<file path="src/rtl/fsm_input_conditioner_pkg.sv">
// Shared definitions for the go/jump input conditioner: debounce state
// encodings and the default debounce length.
package fsm_input_conditioner_pkg;

  typedef enum logic [1:0] {
    STABLE_LO = 2'b00,
    WAIT_HI   = 2'b01,
    STABLE_HI = 2'b10,
    WAIT_LO   = 2'b11
  } db_state_e;

  localparam int DEF_DEBOUNCE_CYCLES = 4;

  localparam int NUM_CH = 2;  // channel 0 = go, channel 1 = jump

endpackage

</file>
<file path="src/rtl/fsm_input_conditioner_debounce_channel.sv">
// One conditioning channel: 2-flop synchronizer, debounce counter/FSM,
// registered clean level and a one-cycle rising-edge pulse.
module debounce_channel
  import fsm_input_conditioner_pkg::*;
#(
  parameter int DEBOUNCE_CYCLES = DEF_DEBOUNCE_CYCLES
) (
  input  logic clk,
  input  logic reset,
  input  logic raw,
  output logic level,
  output logic rise
);

  localparam int CNT_W = $clog2(DEBOUNCE_CYCLES + 1);
  localparam logic [CNT_W-1:0] CNT_LAST = CNT_W'(DEBOUNCE_CYCLES - 1);
  localparam bit DIRECT = (DEBOUNCE_CYCLES == 1);

  logic             r_s1, r_s2;
  db_state_e        r_state;
  logic [CNT_W-1:0] r_cnt;
  logic             r_level, r_rise;

  always_ff @(posedge clk or negedge reset) begin
    if (!reset) begin
      r_s1    <= 1'b0;
      r_s2    <= 1'b0;
      r_state <= STABLE_LO;
      r_cnt   <= '0;
      r_level <= 1'b0;
      r_rise  <= 1'b0;
    end else begin
      r_s1   <= raw;
      r_s2   <= r_s1;
      r_rise <= 1'b0;
      case (r_state)
        STABLE_LO: begin
          r_level <= 1'b0;
          if (r_s2) begin
            if (DIRECT) begin
              r_state <= STABLE_HI;
              r_level <= 1'b1;
              r_rise  <= 1'b1;
            end else begin
              r_state <= WAIT_HI;
              r_cnt   <= CNT_W'(1);
            end
          end
        end
        WAIT_HI: begin
          if (!r_s2) begin
            r_state <= STABLE_LO;
            r_cnt   <= '0;
          end else if (r_cnt == CNT_LAST) begin
            r_state <= STABLE_HI;
            r_cnt   <= '0;
            r_level <= 1'b1;
            r_rise  <= 1'b1;
          end else begin
            r_cnt <= r_cnt + CNT_W'(1);
          end
        end
        STABLE_HI: begin
          r_level <= 1'b1;
          if (!r_s2) begin
            if (DIRECT) begin
              r_state <= STABLE_LO;
              r_level <= 1'b0;
            end else begin
              r_state <= WAIT_LO;
              r_cnt   <= CNT_W'(1);
            end
          end
        end
        WAIT_LO: begin
          if (r_s2) begin
            r_state <= STABLE_HI;
            r_cnt   <= '0;
          end else if (r_cnt == CNT_LAST) begin
            r_state <= STABLE_LO;
            r_cnt   <= '0;
            r_level <= 1'b0;
          end else begin
            r_cnt <= r_cnt + CNT_W'(1);
          end
        end
        default: begin
          r_state <= STABLE_LO;
          r_cnt   <= '0;
          r_level <= 1'b0;
        end
      endcase
    end
  end

  assign level = r_level;
  assign rise  = r_rise;

endmodule

</file>
<file path="src/rtl/fsm_input_conditioner.sv">
// Go/jump front end: two identical, independent debounce channels feeding
// the FSM go/jump inputs. Priority between the two is left to the FSM.
module fsm_input_conditioner
  import fsm_input_conditioner_pkg::*;
#(
  parameter int DEBOUNCE_CYCLES = DEF_DEBOUNCE_CYCLES
) (
  input  logic clk,
  input  logic reset,
  input  logic go_raw,
  input  logic jump_raw,
  output logic go,
  output logic jump,
  output logic go_rise,
  output logic jump_rise
);

  logic [NUM_CH-1:0] w_raw, w_level, w_rise;

  assign w_raw = {jump_raw, go_raw};

  for (genvar c = 0; c < NUM_CH; c++) begin : g_ch
    debounce_channel #(.DEBOUNCE_CYCLES(DEBOUNCE_CYCLES)) u_ch (
      .clk   (clk),
      .reset (reset),
      .raw   (w_raw[c]),
      .level (w_level[c]),
      .rise  (w_rise[c])
    );
  end

  assign go        = w_level[0];
  assign jump      = w_level[1];
  assign go_rise   = w_rise[0];
  assign jump_rise = w_rise[1];

endmodule

</file>
<file path="config.mk">
export PLATFORM = ihp-sg13g2
export DESIGN_NAME = fsm_input_conditioner
export DESIGN_NICKNAME = d
export VERILOG_FILES = /design/src/rtl/fsm_input_conditioner_pkg.sv /design/src/rtl/fsm_input_conditioner_debounce_channel.sv /design/src/rtl/fsm_input_conditioner.sv
export SDC_FILE = /design/constraint.sdc
export NUM_CORES = 1
export LEC_CHECK = 0
export ABC_AREA = 1
export BUFFER_PORTS_ARGS = -buffer_cell sg13g2_buf_4
export CAP_MARGIN = 10
export CORE_AREA = 18 18 81 84
export CTS_CLUSTER_SIZE = 6
export DETAILED_ROUTE_END_ITERATION = 8
export DIE_AREA = 0 0 99 102
export SYNTH_ARGS = -nofsm -noshare
export SYNTH_HDL_FRONTEND = slang
export SYNTH_SLANG_ARGS = --single-unit
</file>
<file path="constraint.sdc">
create_clock -name clk -period 0.8 [get_ports clk]
set_input_delay 0.16 -clock clk [delete_from_list [all_inputs] [get_ports clk]]
set_output_delay 0.16 -clock clk [all_outputs]
set_load 0.02 [all_outputs]
</file>
-- Word-level counts from Yosys, hierarchy flattened
Index checks and enable logic that the tools add are counted.
- input port bits: 4
- register bits after elaboration: 18
- output and inout bits: 4
- reductions and logical operators: 8
- add/sub/neg operators: 2
- equal/unequal tests: 24
- muxes and demuxes: 42
- operators with widths (operator ; number):
    $mux W3 ; 10
    $mux W2 ; 12
    $pmux W3 S4 ; 2
    $ne A2 B1 Y1 const B ; 8
    $pmux W2 S4 ; 2
    $reduce_and A4 Y1 ; 4
    $mux W1 ; 14
    $eq A2 B2 Y1 const B ; 4
    $ne A2 B2 Y1 const B ; 4
    $pmux W1 S4 ; 2
    $add A3 B1 Y3 const B ; 2
    $eq A3 B2 Y1 const B ; 2
    $ne A3 B1 Y1 const B ; 2
    $ne A3 B3 Y1 const B ; 2
    $eq A2 B1 Y1 const B ; 2
    $logic_not A2 Y1 ; 2
    $reduce_and A2 Y1 ; 2

-- Depth between registers and ports, before layout
Gate-level depths: netlist of the first run.
- depth after elaboration: 4
- depth in mapped cells: 5
- mapped depth without buffers: 5

-- Cells and area by module
From an unflattened synthesis of the first run, not the netlist that was laid out.
- cell total of the unflattened synthesis: 74
- area total of the unflattened synthesis: 1378.9 sq um
- by module, submodules not included (module ; cells each ; area each (sq um) ; sequential area each (sq um) ; times used):
    debounce_channel ; 37 ; 689.5 ; 440.9 ; 2

-- Worst setup path after synthesis of the first run
OpenSTA, ideal clock, no wires.
- path type: register to register
- from: register g_ch[1].u_ch.r_s2
- to: register g_ch[1].u_ch.r_level
- path slack: 136 ps
- buffers on the path: 0
- cell stages (with the launch flop): 5
- setup time: 121 ps
- arrival time: 544 ps
- cells stage by stage: dfrbpq_1 -> xor2_1 -> nand2b_1 -> nand2b_2 -> nand2_2
- longest elaborated chain between the ends: 2
- elaborated cells between the ends (all ways): 3
- ends and longest elaborated chain (element ; RTL line ; RTL):
    from (decl) ; fsm_input_conditioner_debounce_channel.sv:19 ; logic r_s1, r_s2;
    from (signal assigned) ; fsm_input_conditioner_debounce_channel.sv:34 ; r_s2 <= r_s1;
    $ne A2 B2 Y1 (no line) or $ne A2 B1 Y1 (tied branches) ; -- ;
    $reduce_and A4 Y1 (no line) * ; -- ;
    to (signal assigned) ; fsm_input_conditioner_debounce_channel.sv:30 ; r_level <= 1'b0;
    to (signal assigned) ; fsm_input_conditioner_debounce_channel.sv:38 ; r_level <= 1'b0;
    to (signal assigned) ; fsm_input_conditioner_debounce_channel.sv:42 ; r_level <= 1'b1;
    to (decl) ; fsm_input_conditioner_debounce_channel.sv:22 ; logic r_level, r_rise;
Mark *: on every way between the ends. The rest lies on a longest branch, timed or not.
A chain may end at the register's enable or synchronous reset.

-- Worst setup path in the final report of the first run
- from: register g_ch[0].u_ch.r_s2
- to: register g_ch[0].u_ch.r_cnt[2]
- longest elaborated chain between the ends: 2
- elaborated cells between the ends (all ways): 6
- ends and longest elaborated chain (element ; RTL line ; RTL):
    from (decl) ; fsm_input_conditioner_debounce_channel.sv:19 ;
    from (signal assigned) ; fsm_input_conditioner_debounce_channel.sv:34 ;
    $mux W3 (tied with other cells) ; fsm_input_conditioner_debounce_channel.sv:76 ; if (r_s2) begin
    $pmux W3 S4 or $reduce_and A2 Y1 (tied branches) ; -- ;
    to (signal assigned) ; fsm_input_conditioner_debounce_channel.sv:60 ; r_cnt <= r_cnt + CNT_W'(1);
    to (signal assigned) ; fsm_input_conditioner_debounce_channel.sv:84 ; r_cnt <= r_cnt + CNT_W'(1);
    to (decl) ; fsm_input_conditioner_debounce_channel.sv:21 ; logic [CNT_W-1:0] r_cnt;
Parallel ways exist; a longest one is shown, timed or not.

==> flow_summary.yaml, run 1 <==
outcome:
  status: "complete, no violations"
final_layout:
  layout-drive-gt1-share_pct: 26.6
  seqCellArea_sq_um: 885
  area_delta_synth_final_pct: 16.5
  fin_nets: 98
  finalNonFillerCells: 94
  fin_area_sq_um: 1580
  fill_cells: 260
  multi_input_area_sq_um: 439
  antenna_cells: 0
global_route:
  grt_usage_pct: 2.69
  overflow: 0
  antenna_found_initial: 0
  grt_pass1_wl_mm: 2.76
  grt_max_degree: 9
  grt_pass1_vias: 486
sta:
  max_slew_margin_pct: 93.4
  period_minus_slack_ns: 0.735
  fin_skew_ns: 0.00475
  whs_ns: 0.0521
  layout_setup_ws_ns: 0.0650
  final_hold_viol_count: 0
  worst_pin_slew_ns: 0.166
  fmax_mhz: 1360
  drv_fanout: 0
  finalSetupViolCount: 0
  fin_crit_sh_pct: 91.9
  drv_slew: 0
worst_setup_path:
  cp.depth: 5
  path_buf_inv: 1
  slowest_delay_ns: 0.20
  crit_required_ns: 0.87
  worstSetupStartpoint: "g_ch[0].u_ch.r_s2"
  r2r_cells: 5
  crit_arrival_ns: 0.80
  cp-end-kind: "flop"
  start_kind: "flop"
  cpMostUsedCell: "nand2_1"
  crit_family: "flip-flops"
  cp_max_fo: 5
  cpMaxStageDelayCell: "dfrbpq_1"
  r2r-start: "g_ch[0].u_ch.r_s2"
  crit_type: "reg -> reg"
  worstPathCellList: "xor2_1 -> buf_2 -> nor2_1 -> nand2_1 -> nand2_1"
pwr:
  powerDensity_nw_per_um2: 1610
  p_leak_nw: 158
  peakVddDrop_v: 0.00906
yosys:
  synth-warning-count: 1
  synth_area_per_cell_sq_um: 18.6
  ys_ff_latch: 18
  syn_nets: 77
  netlist_area_sq_um: 1360
  ys_seq_area_share_pct: 65.1
  synth_cells: 73
  yosys.cell_types.count: 15
placement:
  placed_area_sq_um: 1480
  dp_slack_ns: 0.0428
  dp_hpwl_mm: 1.25
  place_inst: 82
  port_buffers: 7
  gp_congestion: 0.456
min_path:
  hold_class: "in -> reg"
  worstHoldPathCells: 1
  hold_start: "jump_raw"
routing:
  drt-total-wl_mm: 1.79
  vias: 503
  wl_per_cell_microns: 19.1
  ant_nets: 0
  vias_per_cell: 5.35
  dr.pass1.iters: 4
  dr.first_iter.drc_count: 32
  drc_errors: 0
die:
  initial_core_util_pct: 33.8
  pin_count: 8
  core.rowCount: 17
  die_area_sq_um: 10100
  core_sq_um: 4010
  taps: 0
  die_h_microns: 102
  die_w_microns: 99
cts:
  h-tree-depth: 2
  clock_sinks: 18
  cts_made_buffers: 5
  cts.clk_slew.worst_paths_ns: 0.06
  clock_latency_ns: 0.19
  cts_tree: "done"
  cts_hold_buf: 0
  cts_root_buf: "buf_2"
  clock_path_buffers: 2
run:
  maxCapViolCount: 0
## cells in the final DEF (no fill, tap or decap)
cell type  netlist  routed
dfrbpq_1        18      16
nand2_1         15      15
inv_1            7       9
buf_2            0       9
buf_4            0       7
nand3_1          4       4
nor2_1           5       4
nand4_1          4       4
a21oi_1          3       3
nor2_2           2       3
o21ai_1          3       3
nand2b_1         3       3
buf_1            0       3
xor2_1           2       2
nor2b_1          2       2
nand2b_2         2       2
nand2_2          2       2
dfrbpq_2         0       2
or2_1            1       1
## metrics by stage
step	util [%]	power, W	setup TNS [ns]
floorplan	-	0.00201	0
global placement	36.8	0.00215	0
detailed placement	36.8	0.00218	0
CTS	38.2	0.00249	0
global route	39.4	0.00266	-0.000865
finish	39.4	0.00255	0
## final cells by class
type                    count  area share (%)
repair buffers             14            10.1
clock buffers               5            2.87
clock inverters             2           0.690
flip-flops and latches     18            56.1
multi-input cells          48            27.8
inverters                   7            2.41
## worst paths after layout
kind / slack, ns / to
min in group asynchronous: 0.17 / g_ch[1].u_ch.level
max: 0.06 / g_ch[0].u_ch.r_cnt[2]
max in group asynchronous: 0.43 / g_ch[1].u_ch.r_cnt[0]
min reg2reg: 0.20 / g_ch[1].u_ch.r_s2
min: 0.05 / g_ch[1].u_ch.r_s1
max reg2reg: 0.06 / g_ch[0].u_ch.r_cnt[2]
## timing repair
action / 4_1_cts / 5_1_grt
endpoints found under the setup margin: 0 / 8
setup buffers: 0 / 5
endpoints found under the hold margin: 0 / 0
resized for setup: 0 / 3
## cells by family (layout without fill, tap and decap cells)
family,after synthesis,after routing,synth area share [%]
xor+xnor,2,2,2.14
compound gates,6,6,4.02
simple gates,40,40,26.0
buf+inv,7,28,2.81
flops,18,18,65.1
## registers in the layout (all words and copies together) (netlist names)
| signal | cells |
|---|---|
| g_ch.u_ch.r_s1 | 2 |
| g_ch.u_ch.level | 2 |
| g_ch.u_ch.r_cnt | 6 |
| g_ch.u_ch.r_s2 | 2 |
| g_ch.u_ch.rise | 2 |
| g_ch.u_ch.r_state | 4 |
## power breakdown
| group | internal (W) | switching (W) |
|---|---|---|
| clock network | 0.000131 | 0.000189 |
| logic | 0.000270 | 0.000279 |
| registers | 0.00153 | 0.000146 |
| total | 0.00194 | 0.000613 |
## synthesized netlist by cell type
library cell	count	share of area (%)
dfrbpq_1	18	65
nand2_1	15	8.0
inv_1	7	2.8
nor2_1	5	2.7
nand3_1	4	2.7
nand4_1	4	3.2
a21oi_1	3	2.0
nand2b_1	3	2.0
o21ai_1	3	2.0
nand2_2	2	1.6
nand2b_2	2	2.1
nor2_2	2	1.6
nor2b_1	2	1.3
xor2_1	2	2.1
or2_1	1	0.67
## per-layer routing
metal | global-route usage [%] | routed length (microns)
Metal2 | 7.01 | 1070
Metal3 | 4.05 | 698
Metal4 | 0 | 22
Metal5 | 0 | 0
Note: power is estimated with default switching activity, not from simulation.
==> run 2: changes to the inputs <==
--- a/config.mk
+++ b/config.mk
@@ -14,4 +14,5 @@
 export DIE_AREA = 0 0 99 102
 export SYNTH_ARGS = -nofsm -noshare
 export SYNTH_HDL_FRONTEND = slang
+export SYNTH_HIERARCHICAL = 1
 export SYNTH_SLANG_ARGS = --single-unit
==> flow_summary.yaml, run 2 <==
sta:
  fin_skew_ns: 0.00387
  drv_slew: 0
  fin_crit_sh_pct: 90.5
  period_minus_slack_ns: 0.724
  worst_pin_slew_ns: 0.162
  max_slew_margin_pct: 93.5
  final_hold_viol_count: 0
  rsz0062_at_grt: "false"
  finalSetupTns_ns: 0
  finalSetupViolCount: 0
  drv_fanout: 0
  fmax_mhz: 1380
yosys:
  syn_nets: 78
  synthFlopType: "dfrbpq_1"
  synth_top_area_share_pct: 63.9
  synth_cells: 74
  netlist_area_sq_um: 1380
  synth.area.top_cells: "dfrbpq_1, nand2_1, xor2_1"
  synth-warning-count: 5
  ys_seq_area_share_pct: 63.9
  synth_area_per_cell_sq_um: 18.6
  ys_ff_latch: 18
  yosys.area.top_type: "dfrbpq_1"
  synthTopCellsByCount: "nand2_1, dfrbpq_1, nand3_1"
  synth_most_common_cell: "nand2_1"
  yosys.cell_types.count: 14
global_route:
  overflow: 0
  grt_pass1_wl_mm: 2.91
  grt_max_degree: 9
  grt_pass1_vias: 525
  antenna_found_initial: 0
  grt_usage_pct: 2.76
routing:
  ant_nets: 0
  dr.pass1.iters: 4
  vias_per_cell: 5.31
  drt-total-wl_mm: 1.69
  dr.first_iter.drc_count: 20
  vias: 483
  drc_errors: 0
  wl_per_cell_microns: 18.6
final_layout:
  area_delta_synth_final_pct: 13.9
  fill_cells: 263
  layout-drive-gt1-share_pct: 26.4
  mostFrequentLayoutCells: "nand2_1, dfrbpq_1, buf_2, buf_4"
  largest_register_ffs: 6
  fin_nets: 95
  regMostFlops: "g_ch.u_ch/r_cnt"
  antenna_cells: 0
  reg_top3: "g_ch.u_ch/r_cnt (6), g_ch.u_ch/r_state (4)"
  fin_area_sq_um: 1570
  final_common_cell: "nand2_1"
worst_setup_path:
  crit_required_ns: 0.87
  cp-end-kind: "flop"
  crit_arrival_ns: 0.79
  crit_type: "reg -> reg"
  r2r_slack_ns: 0.08
  start_kind: "flop"
  cp_max_fo: 5
pwr:
  peakVddDrop_v: 0.00918
  p_leak_nw: 157
  total_power_w: 0.00258
  powerDensity_nw_per_um2: 1640
outcome:
  status: "complete, no violations"
cts:
  clock_latency_ns: 0.18
  cts_tree: "done"
  cts_hold_buf: 0
  cts.clk_slew.worst_paths_ns: 0.05
  clock_sinks: 18
  cts_made_buffers: 5
  clock_path_buffers: 2
  h-tree-depth: 2
  cts_root_buf: "buf_2"
die:
  die_h_microns: 102
  pin_count: 8
  die_w_microns: 99
  taps: 0
  core.rowCount: 17
  core_sq_um: 4010
  die_area_sq_um: 10100
  initial_core_util_pct: 34.4
placement:
  dp_hpwl_mm: 1.26
  port_buffers: 7
  placed_area_sq_um: 1500
  gp_congestion: 0.453
run:
  maxCapViolCount: 0
min_path:
  hold_class: "in -> reg"
==> run 2: cell count changes after synthesis, sizes merged, moves of 2 or more <==
cell / delta
nor2: -3
nand3: +2
xnor2: +2
xor2: +2
nor3: +2
inv: -3
nand4: -4
nand2b: -3
nand2: +7
==> run 2: logic make-up (layout without fill, tap and decap cells) <==
family / after synthesis / in the layout / synth area share (%)
xor gates and xnor gates: 6 / 6 / 6.32
buffers and inverters: 4 / 21 / 1.58
AOI/OAI and AO/OA: 6 / 6 / 3.95
DFF: 18 / 18 / 63.9
and+or+nand+nor: 40 / 40 / 24.2
==> run 2: path summary, 6_finish.rpt <==
path	cells past startpoint	from	to
max	5	g_ch[1].u_ch/r_state[1]	g_ch[1].u_ch/level
min in group asynchronous	1	reset	g_ch[1].u_ch/r_state[0]
min	1	go_raw	g_ch[0].u_ch/r_s1
max reg2reg	5	g_ch[1].u_ch/r_state[1]	g_ch[1].u_ch/level
max in group asynchronous	2	reset	g_ch[0].u_ch/level
min reg2reg	0	g_ch[1].u_ch/r_s1	g_ch[1].u_ch/r_s2
==> run 2: through the flow <==
step | worst slack, ns | hold slack (ns) | instances | utilization (%)
6_report | 0.0764 | 0.0583 | 91 | 39.2
5_1_grt | 0.000313 | 0.0211 | 91 | 39.2
4_1_cts | 0.0558 | 0.0496 | 90 | 38.8
3_5_place_dp | 0.0762 | 0.186 | 83 | 37.4
3_3_place_gp | 0.0818 | 0.185 | 83 | 37.4
2_1_floorplan | 0.129 | 0.184 | 74 | -
==> run 2: layout make-up <==
cell class              instances  area, sq um  share of cell area, %
clock buffers                   5         45.4                   2.89
clock inverters                 2         10.9                  0.693
inverters                       4         21.8                   1.39
multi-input cells              52          479                   30.5
flip-flops and latches         18          887                   56.5
repair buffers                 10          127                   8.08
==> run 2: repair_timing <==
action / CTS / global route
resized for setup: 0 / 4
setup endpoints to repair: 0 / 7
setup buffers: 0 / 1
==> run 2: layer usage <==
metal   part of all wire (%)  wire (microns)  vias up  global-route usage (%)
Metal1                     -               -      283                       -
Metal5                     0               0        -                       0
Metal2                    60            1020      198                    7.38
Metal3                    40             671        2                    4.01
Metal4                  0.12               2        0                       0
==> run 2: worst max-delay path, cell delays in order (launching register included) <==
cell and delay, ns:
dfrbpq_2 0.22, xor2_1 0.18, nand2_2 0.08, nand2_1 0.04, nand2_1 0.05, nand2_1 0.03
==> run 2: report_power, final <==
part	internal [W]	total (W)	switching, W
clock network	0.000131	0.000311	0.000180
registers	0.00155	0.00172	0.000162
logic	0.000270	0.000552	0.000282
total	0.00195	0.00258	0.000623
==> run 3: changes to the inputs <==
--- a/config.mk
+++ b/config.mk
@@ -9,7 +9,6 @@
 export BUFFER_PORTS_ARGS = -buffer_cell sg13g2_buf_4
 export CAP_MARGIN = 10
 export CORE_AREA = 18 18 81 84
-export CTS_CLUSTER_SIZE = 6
 export DETAILED_ROUTE_END_ITERATION = 8
 export DIE_AREA = 0 0 99 102
 export SYNTH_ARGS = -nofsm -noshare
==> constraint.sdc (replaced) <==
create_clock -name clk -period 0.8 [get_ports clk]
set_input_delay 0.08 -clock clk [delete_from_list [all_inputs] [get_ports clk]]
set_output_delay 0.08 -clock clk [all_outputs]
set_load 0.02 [all_outputs]
==> flow_summary.yaml, run 3 (synthesized netlist as in run 2, its figures left out) <==
cts:
  cts.clk_slew.worst_paths_ns: 0.05
  cts_made_buffers: 5
  clock_sinks: 18
  clock_latency_ns: 0.18
  cts_tree: "done"
  h-tree-depth: 2
  clock_path_buffers: 2
  cts_root_buf: "buf_2"
die:
  taps: 0
  die_area_sq_um: 10100
  die_h_microns: 102
  initial_core_util_pct: 34.4
  core_sq_um: 4010
  core.rowCount: 17
  pin_count: 8
  die_w_microns: 99
worst_setup_path:
  cpMostUsedCell: "nand2_1"
  r2r-end: "g_ch[1].u_ch/level"
  crit_required_ns: 0.87
  r2r-start: "g_ch[1].u_ch/r_state[1]"
  cp_max_fo: 5
  worstPathCellList: "xor2_1 -> nand2_2 -> nand2_1 -> nand2_1 -> nand2_1"
  crit_type: "reg -> reg"
  path_buf_inv: 0
  r2r_cells: 5
  cp-end-kind: "flop"
  slowest_delay_ns: 0.22
  crit_arrival_ns: 0.79
  cp.depth: 5
  cpMaxStageDelayCell: "dfrbpq_2"
  start_kind: "flop"
  worstSetupStartpoint: "g_ch[1].u_ch/r_state[1]"
  r2r_slack_ns: 0.08
  endpoint: "g_ch[1].u_ch/level"
  crit_family: "flip-flops"
routing:
  dr.first_iter.drc_count: 24
  drt-total-wl_mm: 1.70
  dr.pass1.iters: 4
  vias_per_cell: 5.24
  drc_errors: 0
  vias: 487
  ant_nets: 0
  wl_per_cell_microns: 18.3
sta:
  fin_crit_sh_pct: 90.5
  layout_setup_ws_ns: 0.0764
  drv_fanout: 0
  finalSetupViolCount: 0
  drv_slew: 0
  fmax_mhz: 1380
  final_hold_viol_count: 0
  rsz0062_at_grt: "false"
  max_slew_margin_pct: 93.5
  fin_skew_ns: 0.00387
  finalSetupTns_ns: 0
  worst_pin_slew_ns: 0.162
  period_minus_slack_ns: 0.724
global_route:
  grt_usage_pct: 2.76
  overflow: 0
  grt_pass1_wl_mm: 2.92
  grt_max_degree: 9
  antenna_found_initial: 0
  grt_pass1_vias: 527
placement:
  place_inst: 83
  port_buffers: 7
  dp_slack_ns: 0.0762
  gp_congestion: 0.453
  dp_hpwl_mm: 1.26
pwr:
  powerDensity_nw_per_um2: 1610
  total_power_w: 0.00258
  p_leak_nw: 156
  peakVddDrop_v: 0.00918
final_layout:
  final_common_cell: "nand2_1"
  fill_cells: 261
  mostFrequentLayoutCells: "nand2_1, dfrbpq_1, buf_2, buf_4"
  layout-drive-gt1-share_pct: 25.8
  area_delta_synth_final_pct: 16.3
  fin_nets: 97
  regMostFlops: "g_ch.u_ch/r_cnt"
  finalNonFillerCells: 93
  reg_top3: "g_ch.u_ch/r_cnt (6), g_ch.u_ch/r_state (4)"
  largest_register_ffs: 6
  antenna_cells: 0
min_path:
  hold_class: "in -> async"
outcome:
  status: "complete, no violations"
run:
  maxCapViolCount: 0
[run 3: routing by layer]
layer   GRT usage, %  vias up  wire length [microns]  part of all wire (%)
Metal5             0        -                      0                     0
Metal4             0        0                      2                  0.12
Metal3          3.94        2                    658                    39
Metal2          7.48      198                   1040                    61
Metal1             -      287                      -                     -
[run 3: per-stage QoR]
stage | hold slack, ns | area, sq um | utilization (%)
2_1_floorplan | 0.112 | 1380 | -
3_5_place_dp | 0.172 | 1500 | 37.4
4_1_cts | 0.0717 | 1590 | 39.6
5_1_grt | 0.0496 | 1600 | 40.0
3_3_place_gp | 0.172 | 1500 | 37.4
6_report | 0.0794 | 1600 | 40.0
[run 3: what timing repair did]
item,4_1_cts,5_1_grt
setup buffers,0,1
hold buffers,2,0
endpoints found under the setup margin,0,7
gates resized for setup,0,4
endpoints found under the hold margin,2,0
[run 3: layout make-up]
type | instances | area [sq um] | share of cell area [%]
Sequential cell | 18 | 887 | 55.3
Multi-Input combinational cell | 52 | 479 | 29.9
Timing Repair Buffer | 12 | 160 | 9.95
Clock buffer | 5 | 45.4 | 2.83
Inverter | 4 | 21.8 | 1.36
Clock inverter | 2 | 10.9 | 0.679
[run 3: worst min-delay path by stage]
stage / startpoint / endpoint / slack [ns] / depth (start not counted)
after floorplan: go_raw / g_ch[0].u_ch/r_s1 / 0.11 / 0
after global placement: jump_raw / g_ch[1].u_ch/r_s1 / 0.17 / 1
after detailed placement: jump_raw / g_ch[1].u_ch/r_s1 / 0.17 / 1
after CTS: reset / g_ch[1].u_ch/r_state[0] / 0.07 / 1
after global routing: reset / g_ch[1].u_ch/r_state[0] / 0.05 / 1
final: reset / g_ch[1].u_ch/r_state[0] / 0.08 / 1
[run 3: power by group]
group	internal (W)	total (W)	switching (W)
sequential	0.00155	0.00172	0.000162
combinational	0.000275	0.000558	0.000283
clock	0.000131	0.000311	0.000180
